**src/rtl/stepper_pkg.sv**
```systemverilog
// stepper_pkg: shared state encoding and default widths for the stepper step generator
package stepper_pkg;

   typedef enum logic [2:0] {
      IDLE,
      SETUP,
      HIGH,
      LOW,
      DONE
   } state_e;

   localparam int STEP_W_DEF = 16;
   localparam int DIV_W_DEF  = 20;

endpackage

```
**src/rtl/step_rate_timer.sv**
```systemverilog
// step_rate_timer: loadable down-counter timing one phase; expire_o marks the phase's final cycle
module step_rate_timer
   import stepper_pkg::*;
#(
   parameter int DIV_W = DIV_W_DEF
) (
   input  logic             clk_i,
   input  logic             rst_n_i,
   input  logic             load_i,
   input  logic [DIV_W-1:0] load_val_i,
   output logic             expire_o
);

   logic [DIV_W-1:0] cnt_q, cnt_d;
   logic             run_q, run_d;

   assign expire_o = run_q && cnt_q == '0;

   // a load of N makes expire_o fire N cycles later, counting the load cycle's successor as the first
   always_comb begin
      cnt_d = load_i ? load_val_i - DIV_W'(1) : (run_q && cnt_q != '0) ? cnt_q - DIV_W'(1) : cnt_q;
      run_d = load_i || (run_q && cnt_q != '0);
   end

   // counter state register
   always_ff @(posedge clk_i or negedge rst_n_i)
      if (!rst_n_i) begin
         cnt_q <= '0;
         run_q <= 1'b0;
      end else begin
         cnt_q <= cnt_d;
         run_q <= run_d;
      end

endmodule

```
**src/rtl/stepper_step_gen.sv**
```systemverilog
// stepper_step_gen: STEP/DIR pulse generator issuing exactly N timed step pulses per move command
// Optional linear trapezoid ramp is built when STEPGEN_RAMP_EN is defined.
module stepper_step_gen
   import stepper_pkg::*;
#(
   parameter int STEP_W        = STEP_W_DEF,
   parameter int DIV_W         = DIV_W_DEF,
   parameter int PULSE_HI_CYC  = 100,
   parameter int DIR_SETUP_CYC = 50,
   parameter int HOLD_EN       = 1
`ifdef STEPGEN_RAMP_EN
   ,
   parameter int RAMP_START_DIV = 500000,
   parameter int RAMP_STEP      = 25000
`endif
) (
   input  logic              Clock50MHz,
   input  logic              Reset_n,
   input  logic              start_i,
   input  logic [STEP_W-1:0] steps_i,
   input  logic [DIV_W-1:0]  period_i,
   input  logic              dir_i,
   input  logic              abort_i,
   output logic              step_o,
   output logic              dir_o,
   output logic              drv_en_n_o,
   output logic              busy_o,
   output logic              done_o,
   output logic [STEP_W-1:0] steps_done_o
);

   localparam logic [DIV_W-1:0] HI_LEN    = DIV_W'(PULSE_HI_CYC);
   localparam logic [DIV_W-1:0] MIN_PER   = DIV_W'(2 * PULSE_HI_CYC);
   localparam logic [DIV_W-1:0] SETUP_LEN = DIV_W'(DIR_SETUP_CYC);

   state_e            state_q, state_d;
   logic [STEP_W-1:0] target_q, cnt_q;
   logic [DIV_W-1:0]  period_q, per_w, period_in_w, tmr_val_w;
   logic              dir_q, drv_en_n_q, busy_q, done_q, step_q, abort_q;
   logic              accept_w, zero_w, abort_w, expire_w, tmr_load_w, stepped_w;

   assign accept_w    = state_q == IDLE && start_i && steps_i != '0;
   assign zero_w      = state_q == IDLE && start_i && steps_i == '0;
   assign abort_w     = abort_i || abort_q;
   assign stepped_w   = state_q == HIGH && state_d == LOW;
   assign period_in_w = period_i < MIN_PER ? MIN_PER : period_i;

   assign step_o       = step_q;
   assign dir_o        = dir_q;
   assign drv_en_n_o   = drv_en_n_q;
   assign busy_o       = busy_q;
   assign done_o       = done_q;
   assign steps_done_o = cnt_q;

   // phase sequencing; an abort only short-cuts SETUP, a running pulse always finishes its low time
   always_comb begin
      state_d = state_q;
      case (state_q)
         IDLE:    state_d = accept_w ? SETUP : IDLE;
         SETUP:   state_d = abort_w ? DONE : expire_w ? HIGH : SETUP;
         HIGH:    state_d = expire_w ? LOW : HIGH;
         LOW:     state_d = !expire_w ? LOW : (cnt_q == target_q || abort_w) ? DONE : HIGH;
         DONE:    state_d = IDLE;
         default: state_d = IDLE;
      endcase
   end

   assign tmr_load_w = state_d != state_q && (state_d == SETUP || state_d == HIGH || state_d == LOW);
   assign tmr_val_w  = state_d == SETUP ? SETUP_LEN : state_d == HIGH ? HI_LEN : per_w - HI_LEN;

   step_rate_timer #(
      .DIV_W(DIV_W)
   ) u_timer (
      .clk_i     (Clock50MHz),
      .rst_n_i   (Reset_n),
      .load_i    (tmr_load_w),
      .load_val_i(tmr_val_w),
      .expire_o  (expire_w)
   );

   // state, latched command and registered pin/handshake outputs
   always_ff @(posedge Clock50MHz or negedge Reset_n)
      if (!Reset_n) begin
         state_q    <= IDLE;
         target_q   <= '0;
         period_q   <= '0;
         cnt_q      <= '0;
         dir_q      <= 1'b0;
         drv_en_n_q <= 1'b1;
         busy_q     <= 1'b0;
         done_q     <= 1'b0;
         step_q     <= 1'b0;
         abort_q    <= 1'b0;
      end else begin
         state_q <= state_d;
         step_q  <= state_d == HIGH;
         done_q  <= state_d == DONE || zero_w;
         abort_q <= state_q == DONE ? 1'b0 : abort_q || (busy_q && abort_i);
         if (accept_w) begin
            target_q   <= steps_i;
            period_q   <= period_in_w;
            dir_q      <= dir_i;
            drv_en_n_q <= 1'b0;
            busy_q     <= 1'b1;
            cnt_q      <= '0;
         end else begin
            if (stepped_w)
               cnt_q <= cnt_q + STEP_W'(1);
            if (state_q == DONE) begin
               busy_q <= 1'b0;
               if (HOLD_EN == 0)
                  drv_en_n_q <= 1'b1;
            end
         end
      end

`ifdef STEPGEN_RAMP_EN
   logic [DIV_W-1:0]  cur_q, cur_d, top_w, rstart_w, rstep_w;
   logic [STEP_W-1:0] rcnt_q, rcnt_d, rem_w;
   logic [DIV_W:0]    up_w;

   assign rstart_w = DIV_W'(RAMP_START_DIV);
   assign rstep_w  = DIV_W'(RAMP_STEP);
   assign top_w    = rstart_w > period_q ? rstart_w : period_q;
   assign up_w     = {1'b0, cur_q} + {1'b0, rstep_w};
   assign rem_w    = target_q - cnt_q - STEP_W'(1);
   assign per_w    = cur_q;

   // after each step: decelerate once the remaining steps fit the ramp built so far, else accelerate to target
   always_comb begin
      cur_d  = cur_q;
      rcnt_d = rcnt_q;
      if (accept_w) begin
         cur_d  = rstart_w > period_in_w ? rstart_w : period_in_w;
         rcnt_d = '0;
      end else if (stepped_w) begin
         if (rcnt_q != '0 && rem_w <= rcnt_q) begin
            cur_d  = up_w > {1'b0, top_w} ? top_w : up_w[DIV_W-1:0];
            rcnt_d = rcnt_q - STEP_W'(1);
         end else if (cur_q > period_q) begin
            cur_d  = cur_q - period_q > rstep_w ? cur_q - rstep_w : period_q;
            rcnt_d = rcnt_q + STEP_W'(1);
         end
      end
   end

   // ramp period and ramp depth registers
   always_ff @(posedge Clock50MHz or negedge Reset_n)
      if (!Reset_n) begin
         cur_q  <= '0;
         rcnt_q <= '0;
      end else begin
         cur_q  <= cur_d;
         rcnt_q <= rcnt_d;
      end
`else
   assign per_w = period_q;
`endif

endmodule

```
**config.mk**
```make
export PLATFORM = ihp-sg13g2
export DESIGN_NAME = stepper_step_gen
export DESIGN_NICKNAME = d
export VERILOG_FILES = /design/src/rtl/stepper_pkg.sv /design/src/rtl/step_rate_timer.sv /design/src/rtl/stepper_step_gen.sv
export SDC_FILE = /design/constraint.sdc
export NUM_CORES = 1
export LEC_CHECK = 0
export BUFFER_PORTS_ARGS = -buffer_cell sg13g2_buf_2
export CAP_MARGIN = 20
export CORE_UTILIZATION = 59
export CTS_CLUSTER_DIAMETER = 150
export CTS_CLUSTER_SIZE = 6
export DETAILED_ROUTE_END_ITERATION = 10
export PLACE_DENSITY = 0.82
export SLEW_MARGIN = 25
export SYNTH_ARGS = -nofsm -noshare
export SYNTH_HDL_FRONTEND = slang
export SYNTH_HIERARCHICAL = 1
export SYNTH_SLANG_ARGS = --single-unit
```
**constraint.sdc**
```tcl
create_clock -name Clock50MHz -period 3.5 [get_ports Clock50MHz]
set_input_delay 0 -clock Clock50MHz [delete_from_list [all_inputs] [get_ports Clock50MHz]]
set_output_delay 0 -clock Clock50MHz [all_outputs]
set_load 0.05 [all_outputs]
```
# Word level (Yosys, flattened, before mapping)
# Index checks and enable logic that the tools add are counted.
[totals] ff_bits=82 inputBits=41 word_cells=67
[classes] n_addsub=4 n_lt_le_gt_ge=1 eq_ne=10 muxes=17 n_reduce_logical=23
[op_table] operator="20-bit two-way mux" n=5
[op_table] operator="20-bit by 1-bit subtractor with 20-bit output, second input constant" n=2
[op_table] operator="16-bit two-way mux" n=2
[op_table] operator="20-bit zero test" n=1
[op_table] operator="20-bit by 8-bit less-than comparator with 1-bit output, second input constant" n=1
[op_table] operator="20-bit nonzero test" n=1
[op_table] operator="20-bit by 7-bit subtractor with 20-bit output, second input constant" n=1
[op_table] operator="16-bit by 1-bit adder with 16-bit output, second input constant" n=1
[op_table] operator="16-bit == test" n=1
[op_table] operator="16-bit zero test" n=1
[op_table] operator="16-bit nonzero test" n=1
[op_table] operator="3-bit by 2-bit == test with 1-bit output, second input constant" n=4
[op_table] operator="3-bit case mux with 4 select lines" n=1
[op_table] operator="3-bit two-way mux" n=3
[op_table] operator="1-bit logical AND" n=8
[op_table] operator="1-bit logical OR" n=7
[op_table] operator="3-bit by 1-bit == test with 1-bit output, second input constant" n=2
[op_table] operator="3-bit == test, second input constant" n=2
[op_table] operator="2-bit nonzero test" n=3
[op_table] operator="1-bit two-way mux" n=5
[op_table] operator="3-bit zero test" n=1
[op_table] operator="3-bit inequality test" n=1
[op_table] operator="2-bit two-way mux" n=1

# Logic depth before layout (Yosys ltp)
# Gate-level depths: netlist of run 1.
[depth] ltp_word=10 depth_mapped=17 ltp_nobuf=14

# Cells and area by module
# The synthesis of run 1 kept the hierarchy.
[by_module_without_submodules] module="stepper_step_gen" n_inst=1 cells_per_inst=342 area_each_um2=6118.2 seq_area_each_um2=2988.3
[by_module_without_submodules] module="step_rate_timer" n_inst=1 cells_per_inst=183 area_each_um2=2841.1 seq_area_each_um2=1028.8

# Least setup slack after synthesis of run 1
# OpenSTA, ideal clock, no wires.
[synth_path] path_type="reg2reg" from="register u_timer.cnt_q[5]" to="register u_timer.cnt_q[18]" setup_ns=0.132 arrival_time_ns=2.457 t_required_ns=3.368 path_slack_ns=0.912 stages_incl_launch_ff=17 path_buffers=2 synth_period_minus_slack_ns=2.588 cell_sequence="dfrbpq_1 > nor4_1 > nand4_1 > nor3_1 > xnor2_1 > nor3_1 > inv_1 > a221oi_1 > buf_2 > buf_8 > nand2_1 > nor2_1 > a21oi_1 > nor4_2 > nand3_1 > mux2_1 > nand4_1"
[synth_between] elab_chain_cells=10
[synth_lines] element="from (decl)" line_no="step_rate_timer.sv:14" source="logic [DIV_W-1:0] cnt_q, cnt_d;"
[synth_lines] element="from (signal assigned)" line_no="step_rate_timer.sv:31" source="cnt_q <= cnt_d;"
[synth_lines] element="20-bit zero test (*)" line_no="step_rate_timer.sv:17" source="assign expire_o = run_q && cnt_q == '0;"
[synth_lines] element="1-bit logical AND (*)" line_no="step_rate_timer.sv:17"
[synth_lines] element="named net expire_w" line_no="stepper_step_gen.sv:40" source="logic accept_w, zero_w, abort_w, expire_w, tmr_load_w, stepped_w;"
[synth_lines] element="2-bit two-way mux" line_no="stepper_step_gen.sv:60" source="SETUP: state_d = abort_w ? DONE : expire_w ? HIGH : SETUP;"
[synth_lines] element="3-bit two-way mux" line_no="stepper_step_gen.sv:60"
[synth_lines] element="3-bit case mux with 4 select lines (*)" line_no="stepper_step_gen.sv:58" source="case (state_q)"
[synth_lines] element="3-bit by 2-bit == test with 1-bit output" line_no="stepper_step_gen.sv:69" source="assign tmr_val_w = state_d == SETUP ? SETUP_LEN : state_d == HIGH ? HI_LEN : per_w - HI_LEN;"
[synth_lines] element="20-bit two-way mux" line_no="stepper_step_gen.sv:69"
[synth_lines] element="20-bit two-way mux (*)" line_no="stepper_step_gen.sv:69"
[synth_lines] element="named net tmr_val_w[5]" line_no="stepper_step_gen.sv:38" source="logic [DIV_W-1:0] period_q, per_w, period_in_w, tmr_val_w;"
[synth_lines] element="20-bit by 1-bit subtractor with 20-bit output (*)" line_no="step_rate_timer.sv:21" source="cnt_d = load_i ? load_val_i - DIV_W'(1) : (run_q && cnt_q != '0) ? cnt_q - DIV_W'(1) : cnt_q;"
[synth_lines] element="20-bit two-way mux (*)" line_no="step_rate_timer.sv:21"
# Mark *: on every way through the listed nets, which the timed path passes. The rest lies on a longest branch. The select of a mux whose other input is x is not followed.
# A chain may end at the register's enable or synchronous reset.

# Final worst setup path of run 1
# Ends and elaborated chain as after synthesis.

==> results of run 1 <==
==> Yosys cell counts, drive strengths merged <==
library cell	count	area share
or4	2	0.0032
mux2	52	0.11
nand2b	13	0.014
and4	4	0.0065
a22oi	6	0.0073
buf	21	0.027
nand3	20	0.020
nand4	13	0.016
inv	25	0.015
or3	6	0.0085
and2	23	0.023
nand2	45	0.036
nand3b	2	0.0028
a21o	7	0.0099
dfrbpq	82	0.45
xor2	36	0.058
nor2	34	0.028
a21oi	11	0.011
nor4	27	0.045
a221oi	3	0.0049
xnor2	23	0.037
nor2b	6	0.0061
or2	7	0.0071
o21ai	44	0.045
nor3	13	0.015
==> layer usage <==
layer / up-vias / share of wire / GRT usage
Metal3: 156 / 0.42 / 0.149
Metal4: 4 / 0.045 / 0.00568
Metal2: 1992 / 0.54 / 0.257
Metal5: - / 0.0011 / 0
Metal1: 2183 / - / -
==> registers in the layout, summed over array words and instances, names as in the netlist, 3 cells and up <==
signal,cells
per_w,20
state_q,3
steps_done_o,16
target_q,16
u_timer/cnt_q,20
==> path summary, 6_finish.rpt <==
check                                  from                end  slack [ns]  depth (start not counted)
max                        u_timer/cnt_q[5]  u_timer/cnt_q[18]        0.27                         15
min in group asynchronous           Reset_n   steps_done_o[13]        0.28                          2
max in group asynchronous           Reset_n        target_q[2]        2.45                          5
max reg2reg                u_timer/cnt_q[5]  u_timer/cnt_q[18]        0.27                         15
min reg2reg                         abort_q            abort_q        0.30                          2
min                                 start_i             done_o        0.03                          5
==> stage by stage <==
stage	worst slack [ns]	area, µm²	util
finish	0.272	10600	0.715
global route	0.0276	10600	0.715
CTS	0.380	10600	0.715
detailed placement	0.431	9530	0.641
global placement	0.574	9530	0.641
floorplan	0.912	8960	-
==> worst min-delay path, stage by stage <==
cell	delay [ns]
buf_2	0.06
inv_1	0.04
nor4_1	0.09
nand4_1	0.08
o21ai_1	0.05
==> power by group <==
part,switching [mW],internal [mW]
logic,0.674,0.655
registers,0.210,1.75
clock network,0.255,0.357
total,1.14,2.76
==> layout make-up <==
class                   count  area [µm²]
multi-input cells         397        4570
inverters                  25         136
clock buffers              17         392
repair buffers            135        1440
fillers                   635        4230
flip-flops and latches     82        4020
clock inverters            14        76.2
==> kinds of logic after synthesis <==
group / after synthesis / share of synthesized area
multiplexers: 52 / 0.105
buffers and inverters: 46 / 0.0419
XOR/XNOR: 59 / 0.0956
AO/OA/AOI/OAI: 71 / 0.0777
flip-flops: 82 / 0.448
AND/OR/NAND/NOR: 215 / 0.231
==> results.py, run 1 <==
metrics = {
    "status": {
        "status": "complete, but fails checks",
        "violations": "max-fanout violations",
    },
    "floorplanning": {
        "dieArea_mm2": 0.0250,
        "start_util": 0.603,
        "die_h_um": 158,
        "taps": 0,
        "fp-row-count": 32,
        "die_x_um": 158,
        "num_io_pins": 62,
        "core-area_mm2": 0.0149,
    },
    "cts": {
        "hold_buffers": 39,
        "clock-sinks": 82,
        "postCtsSetupBuffers": 0,
        "cts-root-buf": "buf_4",
        "clk_pin_slew_ns": 0.04,
        "cts_tree": "built",
        "cts_buffers": 17,
        "postCtsResizedCells": 0,
        "clock_latency_ns": 0.34,
        "clock_path_buffers": 2,
        "htreeDepth": 4,
    },
    "route": {
        "viasPerCell": 6.47,
        "wl_metal3_um": 7440,
        "num_vias": 4335,
        "wl_per_cell_um": 26.5,
        "dr.pass1.iters": 4,
        "metal2Wirelength_um": 9520,
        "wirelength_um": 17800,
        "drc_errors": 0,
        "drt_iter0_drc": 256,
        "antenna_left": 0,
        "metal4_length_um": 792,
    },
    "sta": {
        "hold_viol": 0,
        "finalCriticalPeriod_ns": 3.23,
        "rsz0062_at_grt": "false",
        "setup_tns_ns": 0,
        "drv_fanout": 1,
        "relSlewSlack": 0.785,
        "finClkSkew_ns": 0.00419,
        "final_max_slew_viol_count": 0,
        "hold_slack_ns": 0.0292,
        "finalSetupViolCount": 0,
        "period_share": 0.922,
        "tightest_slew_ns": 0.540,
        "fmax_ghz": 0.310,
    },
    "critical_path": {
        "required_ns": 3.71,
        "critPathKind": "reg2reg",
        "critPathBufInv": 1,
        "start_kind": "register",
        "arrival_ns": 3.44,
        "slowest_stage": "nor3_1",
        "slowest_delay_ns": 0.33,
        "critical_path.max_fanout": 8,
        "crit_family": "simple AND/OR/NAND/NOR gates",
        "worstPathCellList": "nor4_1, nand4_1, nor3_1, nand2_1, mux2_1, nor2b_1, a221oi_1, buf_1, and2_1, nor2_1, a22oi_1, nor4_2, nand3_1, mux2_1, nand4_1",
        "crit_path_end_kind": "register",
    },
    "logic_synthesis": {
        "synthCells": 525,
        "syn-cell-area_mm2": 0.00896,
        "synth_cell_type_count": 31,
        "synth_fp_nets": 566,
        "syn-mean-instance-area_um2": 17.1,
        "ys_warn_count": 4,
        "ys_ff_latch": 82,
        "yosysSeqAreaShare": 0.448,
    },
    "placed_design": {
        "dp_hpwl_um": 12800,
        "dpl.cell_count": 600,
        "io_buffers": 61,
        "gp_congestion": 0.543,
    },
    "grt": {
        "antenna_found_initial": 0,
        "grt_max_degree": 17,
        "grt_pass1_vias": 4349,
        "overflow": 0,
        "grtUsageTotal": 0.0999,
        "grt_pass1_wl_um": 28500,
    },
    "power_and_ir_drop": {
        "powerDensity_mw_per_mm2": 367,
        "peakVddDrop_mv": 6.07,
        "cellLeakagePower_nw": 344,
        "power_mw": 3.90,
    },
    "finish": {
        "final_nets": 699,
        "diodes": 0,
        "area_growth_pct": 18.7,
        "final_cell_mix": "dfrbpq_1 (82), buf_2 (61), mux2_1 (52), nand2_1 (45), o21ai_1 (44)",
        "final_common_cell": "dfrbpq_1",
        "drive_gt1_frac": 0.136,
        "fin_cells": 670,
    },
    "run": {
        "max_cap_viol_count": 0,
    },
    "worst_hold_path": {
        "hp-class": "in2reg",
    },
}
Power figures use the tool's default switching activity.
==> run 2, diff against run 1 <==
--- a/config.mk
+++ b/config.mk
@@ -7,11 +7,11 @@
 export LEC_CHECK = 0
 export BUFFER_PORTS_ARGS = -buffer_cell sg13g2_buf_2
 export CAP_MARGIN = 20
-export CORE_UTILIZATION = 59
+export CORE_UTILIZATION = 56
 export CTS_CLUSTER_DIAMETER = 150
 export CTS_CLUSTER_SIZE = 6
 export DETAILED_ROUTE_END_ITERATION = 10
-export PLACE_DENSITY = 0.82
+export PLACE_DENSITY = 0.78
 export SLEW_MARGIN = 25
 export SYNTH_ARGS = -nofsm -noshare
 export SYNTH_HDL_FRONTEND = slang
==> run 2 against run 1 <==
Sequential cell count did not move. Sequential power about the same. The run still ends with max-fanout violations unresolved. Combinational power about the same. Wire length is 1.5% higher. Utilization decreased by 3.6 points. Critical path type unchanged. Critical endpoint unchanged. Fmax up 6.3%. Highest routed layer unchanged.
==> results.py, run 2 (synthesis gave the netlist of run 1 again) <==
metrics = {
    "placed_design": {
        "post-place-ws_ns": 0.414,
        "dp_hpwl_um": 12800,
        "io_buffers": 61,
        "gp_congestion": 0.537,
    },
    "floorplanning": {
        "dieArea_mm2": 0.0261,
        "start_util": 0.571,
        "fp-row-count": 33,
        "taps": 0,
        "die_x_um": 161,
        "die_h_um": 161,
        "core-area_mm2": 0.0157,
        "num_io_pins": 62,
    },
    "cts": {
        "cts_tree": "built",
        "cts_buffers": 17,
        "htreeDepth": 4,
        "clock_path_buffers": 2,
        "cts-root-buf": "buf_4",
        "clock_latency_ns": 0.34,
        "clock-sinks": 82,
        "postCtsSetupBuffers": 0,
        "clk_pin_slew_ns": 0.04,
    },
    "sta": {
        "tightest_slew_ns": 0.449,
        "fin_ws_ns": 0.463,
        "period_share": 0.868,
        "finalSetupViolCount": 0,
        "setup_tns_ns": 0,
        "final_max_slew_viol_count": 0,
        "finalCriticalPeriod_ns": 3.04,
        "hold_viol": 0,
        "hold_slack_ns": 0.0446,
        "finClkSkew_ns": 0.00745,
        "fmax_ghz": 0.329,
        "drv_fanout": 1,
        "relSlewSlack": 0.821,
        "rsz0062_at_grt": "false",
    },
    "route": {
        "viasPerCell": 6.41,
        "wirelength_um": 18000,
        "antenna_left": 0,
        "drc_errors": 0,
        "wl_per_cell_um": 26.9,
        "num_vias": 4303,
        "dr.pass1.iters": 4,
        "drt_iter0_drc": 247,
    },
    "critical_path": {
        "r2r_slack_ns": 0.46,
        "crit_path_end_kind": "register",
        "start_kind": "register",
        "required_ns": 3.70,
        "arrival_ns": 3.24,
        "reg2reg_depth": 15,
        "reg2reg_from": "u_timer/cnt_q[8]",
        "crit_end": "u_timer/cnt_q[18]",
        "critical_path.max_fanout": 8,
        "critPathKind": "reg2reg",
        "cp-startpoint": "u_timer/cnt_q[8]",
        "rr_endpoint": "u_timer/cnt_q[18]",
    },
    "finish": {
        "final_cell_mix": "dfrbpq_1 (82), buf_2 (61), mux2_1 (52), nand2_1 (45), o21ai_1 (44)",
        "final_common_cell": "dfrbpq_1",
        "drive_gt1_frac": 0.137,
        "area_growth_pct": 18.9,
        "diodes": 0,
        "final_nets": 700,
    },
    "worst_hold_path": {
        "hp-class": "in2reg",
    },
    "grt": {
        "antenna_found_initial": 0,
        "overflow": 0,
        "grtUsageTotal": 0.0957,
        "grt_pass1_vias": 4435,
        "grt_max_degree": 17,
        "grt_pass1_wl_um": 28800,
    },
    "status": {
        "status": "complete, but fails checks",
        "violations": "max-fanout violations",
    },
    "power_and_ir_drop": {
        "seqPwrFrac": 0.502,
        "pwr-share-comb": 0.339,
        "power.switching_mw": 1.14,
        "switching_share": 0.291,
        "p_int_mw": 2.77,
        "peakVddDrop_mv": 7.08,
        "powerDensity_mw_per_mm2": 367,
        "cellLeakagePower_nw": 397,
        "power.share.clock": 0.160,
    },
    "run": {
        "max_cap_viol_count": 0,
    },
}
run 2: changes by cell type in the layout (fill, tap and decap cells not counted):
| cell | change |
|---|---|
| nor3_2 | +1 |
| dlygate4sd3_1 | +1 |
| nor3_1 | -1 |
run 2: routing by layer:
metal / vias up / track usage / wire length, µm
Metal2: 2012 / 0.252 / 9770
Metal5: - / 0 / 17
Metal3: 112 / 0.141 / 7580
Metal4: 3 / 0.00279 / 675
Metal1: 2176 / - / -
run 2: cell type report:
cell class / count / area, µm²
clock inverter: 14 / 76.2
sequential: 82 / 4020
timing repair buffer: 136 / 1460
clock buffer: 17 / 392
multi-input combinational: 397 / 4570
inverter: 25 / 136
fill: 692 / 5030
run 2: stage by stage:
stage / utilization / cells / power, mW / instance area [µm²]
finish: 0.679 / 671 / 3.91 / 10700
global route: 0.679 / 671 / 4.11 / 10700
CTS: 0.679 / 671 / 3.89 / 10600
detailed placement: 0.607 / 600 / 3.22 / 9530
global placement: 0.607 / 600 / 3.17 / 9530
floorplan: - / 525 / 2.95 / 8960
run 2: critical path, cell delays in order (launching register included):
cell      delay (ns)
dfrbpq_1        0.21
nor4_2          0.23
nand4_1         0.24
nor3_2          0.22
nand2_1         0.10
mux2_1          0.16
nor2b_1         0.15
a221oi_1        0.12
buf_1           0.15
and2_1          0.12
nor2_1          0.17
a22oi_1         0.23
nor4_2          0.33
nand3_1         0.21
mux2_1          0.18
nand4_1         0.08
run 2: power groups by stage:
| stage | registers, mW | clock network [mW] | logic (mW) |
|---|---|---|---|
| CTS | 1.96 | 0.629 | 1.30 |
| finish | 1.96 | 0.624 | 1.32 |
| floorplan | 1.93 | 0 | 1.02 |
| detailed placement | 1.97 | 0 | 1.26 |
| global placement | 1.95 | 0 | 1.22 |
| global route | 1.99 | 0.676 | 1.44 |
run 2: timing repair:
| action | in CTS | in global routing |
|---|---|---|
| gates resized for setup | 0 | 1 |
| endpoints found under the hold margin | 41 | 0 |
| endpoints found under the setup margin | 0 | 1 |
| hold buffers | 40 | 0 |
run 2: how the worst min path moves through the flow:
stage | from | to | slack (ns) | cells after the start
floorplan | Reset_n | abort_q | 0.1 | 0
global placement | period_i[8] | per_w[8] | 0.18 | 3
detailed placement | period_i[8] | per_w[8] | 0.18 | 3
CTS | start_i | done_o | 0.03 | 5
global route | start_i | done_o | 0.09 | 5
finish | start_i | done_o | 0.04 | 5
